[config.mk]
export PLATFORM = ihp-sg13g2
export DESIGN_NAME = knn_vote
export DESIGN_NICKNAME = d
export VERILOG_FILES = /design/src/rtl/knn_vote.sv
export SDC_FILE = /design/constraint.sdc
export NUM_CORES = 1
export LEC_CHECK = 0
export ABC_CLOCK_PERIOD_IN_PS = 2080
export BUFFER_PORTS_ARGS = -buffer_cell sg13g2_buf_2
export CORE_MARGIN = 30
export CORE_UTILIZATION = 50
export DETAILED_ROUTE_END_ITERATION = 12
export GPL_ROUTABILITY_DRIVEN = 0
export PLACE_DENSITY = 0.76
export SYNTH_ARGS = -nofsm -noshare
export SYNTH_HDL_FRONTEND = slang
export SYNTH_SLANG_ARGS = --single-unit
[constraint.sdc]
create_clock -name clk -period 2.08 [get_ports clk]
set_input_delay 0.208 -clock clk [delete_from_list [all_inputs] [get_ports clk]]
set_output_delay 0.208 -clock clk [all_outputs]
set_load 0.1 [all_outputs]
[src/rtl/knn_vote.sv]
// knn_vote: snapshots the sorted 7-entry nearest-candidate list, scans it one
// slot per cycle, tallies one vote per class label, and presents the winning
// class over a valid/ready handshake. Ties go to the class seen nearest.
module knn_vote #(
  parameter int          LABEL_W   = 2,
  parameter logic [17:0] EMPTY_VAL = 18'h3fff
) (
  input  logic               clk,
  input  logic               rst_n,
  input  logic               start,
  input  logic [17:0]        candidate0,
  input  logic [17:0]        candidate1,
  input  logic [17:0]        candidate2,
  input  logic [17:0]        candidate3,
  input  logic [17:0]        candidate4,
  input  logic [17:0]        candidate5,
  input  logic [17:0]        candidate6,
  output logic               busy,
  output logic               result_valid,
  input  logic               result_ready,
  output logic [LABEL_W-1:0] result_class,
  output logic [2:0]         result_votes,
  output logic [17:0]        result_nearest,
  output logic               no_data
);

  localparam int NCLS = 1 << LABEL_W;

  typedef enum logic [1:0] {IDLE, SCAN, DECIDE, OUT} state_t;

  state_t                   r_state, w_next;
  logic [6:0][17:0]         r_snap;     // slot 0 is always the one being scanned
  logic [2:0]               r_idx;
  logic [NCLS-1:0][2:0]     r_votes;
  logic [NCLS-1:0][2:0]     r_first;
  logic                     r_any;
  logic [17:0]              r_nearest;

  logic [17:0]              w_cur;
  logic [LABEL_W-1:0]       w_lbl;
  logic                     w_empty;
  logic                     w_accept;
  logic [LABEL_W-1:0]       w_win_cls;
  logic [2:0]               w_win_votes;
  logic [2:0]               w_win_first;

  assign w_cur    = r_snap[0];
  assign w_lbl    = w_cur[LABEL_W-1:0];
  assign w_empty  = (w_cur == EMPTY_VAL);
  // A new request is taken from IDLE, or from OUT on the very edge the
  // pending result is handed off; everywhere else start is dropped.
  assign w_accept = start && ((r_state == IDLE) || ((r_state == OUT) && result_ready));

  // State register
  always_ff @(posedge clk) begin
    if (!rst_n) r_state <= IDLE;
    else        r_state <= w_next;
  end

  // Next-state logic
  always_comb begin
    w_next = r_state;
    case (r_state)
      IDLE:    if (start) w_next = SCAN;
      SCAN:    if (r_idx == 3'd6) w_next = DECIDE;
      DECIDE:  w_next = OUT;
      OUT:     if (result_ready) w_next = start ? SCAN : IDLE;
      default: w_next = IDLE;
    endcase
  end

  // Winner: highest vote count; on equal counts the smaller first index wins
  always_comb begin
    w_win_cls   = '0;
    w_win_votes = '0;
    w_win_first = 3'd7;
    for (int c = 0; c < NCLS; c++) begin
      if ((r_votes[c] != 3'd0) &&
          ((r_votes[c] > w_win_votes) ||
           ((r_votes[c] == w_win_votes) && (r_first[c] < w_win_first)))) begin
        w_win_cls   = LABEL_W'(c);
        w_win_votes = r_votes[c];
        w_win_first = r_first[c];
      end
    end
  end

  // Datapath: snapshot, serial tally, result registers and handshake flags
  always_ff @(posedge clk) begin
    if (!rst_n) begin
      r_snap         <= '0;
      r_idx          <= '0;
      r_votes        <= '0;
      r_first        <= '0;
      r_any          <= 1'b0;
      r_nearest      <= '0;
      busy           <= 1'b0;
      result_valid   <= 1'b0;
      result_class   <= '0;
      result_votes   <= '0;
      result_nearest <= '0;
      no_data        <= 1'b0;
    end else begin
      case (r_state)
        IDLE, OUT: begin
          if ((r_state == OUT) && result_ready) result_valid <= 1'b0;
          if (w_accept) begin
            r_snap    <= {candidate6, candidate5, candidate4, candidate3,
                          candidate2, candidate1, candidate0};
            r_idx     <= '0;
            r_votes   <= '0;
            r_first   <= '0;
            r_any     <= 1'b0;
            r_nearest <= '0;
            busy      <= 1'b1;
          end
        end
        SCAN: begin
          if (!w_empty) begin
            r_votes[w_lbl] <= r_votes[w_lbl] + 3'd1;
            if (r_votes[w_lbl] == 3'd0) r_first[w_lbl] <= r_idx;
            if (!r_any) begin
              r_any     <= 1'b1;
              r_nearest <= {{LABEL_W{1'b0}}, w_cur[17:LABEL_W]};
            end
          end
          r_snap <= {18'h0, r_snap[6:1]};
          r_idx  <= r_idx + 3'd1;
        end
        DECIDE: begin
          result_valid   <= 1'b1;
          busy           <= 1'b0;
          result_class   <= w_win_cls;
          result_votes   <= w_win_votes;
          result_nearest <= r_nearest;
          no_data        <= !r_any;
        end
        default: ;
      endcase
    end
  end

endmodule

==> flow_summary.toml <==
[critical_path]
setup.worst_path.start_class = "flop"
arrival_ns = 2.33
worstSetupPathType = "reg2reg"
rr_worst_depth = 14
critical_path_required_ns = 2.33
ff2ff_setup_slack_ns = 0.001
r2r_start = "r_votes[0]"
r2r-end = "result_votes[0]"
end_kind = "flop"
crit_fanout = 8

[global_routing]
metal4_usage_pct = 0.0464
metal2_usage_pct = 20.8
grt_pass1_wl_um = 63500
track_usage_pct = 8.27
use_metal3_pct = 13.1
grt_busiest_layer = "Metal2"
grt_max_degree = 17
grt_pass1_vias = 9696
antenna_found_initial = 0
grt_overflow = 0

[clock_tree]
cts.htree.levels = 5
clock_sinks = 196
clock_latency_ns = 0.37
clkSlewWorstSetupHoldPaths_ns = 0.03
cts-root-buf = "buf_8"
cts_tree = "built"
clk_path_buf_depth = 3
cts_buffers = 49

[floorplan]
start_util_pct = 50.4
die_y_um = 254
taps = 0
design.core.area_mm2 = 0.0374
rows = 51
die_w_um = 254
boundaryPins = 156
dieArea_mm2 = 0.0646

[layout]
layout-drive-gt1-share_pct = 13.8
register_area_mm2 = 0.00961
multi_input_area_mm2 = 0.00802
fin_nets = 1845
area_growth_pct = 24.1
nFillCells = 2023
antennaDiodeCount = 0

[timing]
fin_ws_ns = 0.00105
hold_violations = 0
fin_skew_ns = 0.00778
grt_setup_unrepaired = "true"
achievable-frequency_mhz = 481
finalCritPeriodShare_pct = 99.9
final.setup.tns_ns = 0
period_minus_slack_ns = 2.08
tightest_slew_ns = 0.275
slew_violations = 0
setup_violations = 0
slew-limit-headroom_pct = 89.0
drv_fanout = 1

[power]
seqPwrFrac_pct = 56.6
p_comb_share_pct = 7.4
leakage_nw = 983
power.density_mw_per_mm2 = 406
p_sw_w = 0.00165
max-vdd-ir-drop_mv = 11.1
internal_power_w = 0.00787
power_frac_clock_pct = 36.0
p_sw_share_pct = 17.3

[drt]
antenna_left = 0
viasPerCell = 5.53
drc_errors = 0
drtPass1Iterations = 5
vias = 9503
drtIter0Drc = 569
routed_wl_um = 41000
wire_per_inst_um = 23.9

[run_status]
failed_checks = "fanout limit"
outcome = "finished, violations left"

[synthesis]
yosysWarnings = 1
ys_seq_elements = 196
synth_ff_type = "dfrbpq_1"
netlist_area_mm2 = 0.0189
syn_avg_cell_area_um2 = 14.9
seq_area_frac_synth_pct = 50.9
synthCells = 1266
synth_cell_types = 37

[placed_design]
pre_cts_ws_ns = -0.0457
place_hpwl_um = 33300
portBuffers = 153

[hold_path]
hp-start = "candidate6[16]"
hold_path_class = "in2reg"
hold_end = "r_snap[124]"
hold_path_depth = 3

[run]
maxCapViolCount = 0
==> synth_stat cells, types with 4 or more instances <==
cell type  number  area, um2
nand2_1       277       2010
a21oi_1       265       2400
dfrbpq_1      196       9600
nor2_1        176       1280
buf_1         100        726
a22oi_1        50        542
inv_1          29        158
nand3_1        21        191
o21ai_1        18        163
nand2b_1       14        127
nor2b_1        13        118
nand4_1        12        131
nor3_1         12        109
a21o_1          9        114
buf_8           9        212
and2_1          8       72.6
a221oi_1        7        102
nor4_1          6       65.3
and3_1          5       63.5
buf_4           4       58.1
mux2_2          4       79.8
or2_1           4       36.3
==> worst max-delay path by stage <==
stage	start	end
floorplan	r_votes[0]	result_votes[0]
global placement	r_votes[0]	result_votes[0]
detailed placement	r_votes[0]	result_votes[0]
CTS	r_first[3]	result_votes[0]
global route	r_votes[0]	result_votes[0]
finish	r_votes[0]	result_votes[0]
==> state kept, by name, indices dropped and copies added (netlist names), 2 cells and up <==
signal,cells
r_first,12
r_idx,3
r_nearest,16
r_snap,108
r_state,2
r_votes,12
result_class,2
result_nearest,16
result_votes,3
w_cur,18
==> logic make-up (layout without fill, tap and decap cells) <==
logic type / count (synthesis) / in the layout / synth area share, %
AO/OA/AOI/OAI: 350 / 350 / 17.7
buffers and inverters: 145 / 400 / 6.65
other: 2 / 198 / 0.0770
AND/OR/NAND/NOR: 563 / 563 / 23.4
multiplexers: 8 / 8 / 1.13
flip-flops: 196 / 196 / 50.9
XOR/XNOR: 2 / 2 / 0.154
==> power groups by stage <==
stage	registers, W	clock network (W)	logic (W)
6_report	0.00539	0.00342	0.000704
5_1_grt	0.00540	0.00363	0.000793
4_1_cts	0.00539	0.00347	0.000691
3_5_place_dp	0.00543	0	0.000683
3_3_place_gp	0.00543	0	0.000668
2_1_floorplan	0.00540	0	0.000467
==> per-stage QoR <==
stage                     power [W]  cells  instance area [um2]  hold WS [ns]  utilization [%]
after global placement      0.00610   1653                21700         0.279             58.1
after detailed placement    0.00612   1653                21700         0.284             58.1
after floorplan             0.00587   1462                20300         0.274                -
final                       0.00952   1717                23400        0.0195             62.6
after CTS                   0.00955   1709                23300      0.000292             62.4
after global routing        0.00983   1717                23400       0.00292             62.6
==> timing repair <==
item | CTS | global route
endpoints found under the setup margin | 4 | 4
endpoints found under the hold margin | 3 | 1
resized for setup | 4 | 9
setup buffers | 0 | 7
pin swaps | 0 | 14
hold buffers | 3 | 1
==> placed cells by master (no fill, tap or decap), types with 7 or more instances in the layout <==
cell | Yosys | layout
a21o_1 | 9 | 8
and2_1 | 8 | 8
o21ai_1 | 18 | 18
a22oi_1 | 50 | 50
nor2_1 | 176 | 176
tiehi | 1 | 196
nand2b_1 | 14 | 14
buf_16 | 2 | 16
buf_1 | 100 | 147
nand4_1 | 12 | 12
nand2_1 | 277 | 277
a221oi_1 | 7 | 7
dfrbpq_1 | 196 | 191
nor3_1 | 12 | 11
a21oi_1 | 265 | 264
nor2b_1 | 13 | 12
nand3_1 | 21 | 21
inv_1 | 29 | 33
buf_8 | 9 | 34
buf_2 | 1 | 166
==> layout make-up <==
class,instances,share of cell area [%]
tie,198,6.14
timing repair buffer,318,11.4
clock inverter,4,0.0930
sequential,196,41.1
multi-input combinational,923,34.2
clock buffer,49,6.42
inverter,29,0.674
==> layer usage <==
layer | up-vias | wire length [um] | share of wire, %
Metal1 | 5121 | - | -
Metal2 | 4205 | 21900 | 54
Metal3 | 177 | 18100 | 44
Metal4 | 0 | 928 | 2.3
Metal5 | - | 0 | 0
==> worst max-delay path, cell delays in order, from the launching register on <==
cell and delay, ns:
dfrbpq_2 0.22, nor3_2 0.16, a221oi_1 0.14, a22oi_1 0.15, buf_2 0.15, a21o_1 0.12, nand3b_1 0.10, a21oi_2 0.14
buf_1 0.11, and4_1 0.17, nor4_2 0.04, a221oi_1 0.13, nor3_2 0.08, or2_2 0.15, a21o_1 0.11
Power figures use the tool's default switching activity.
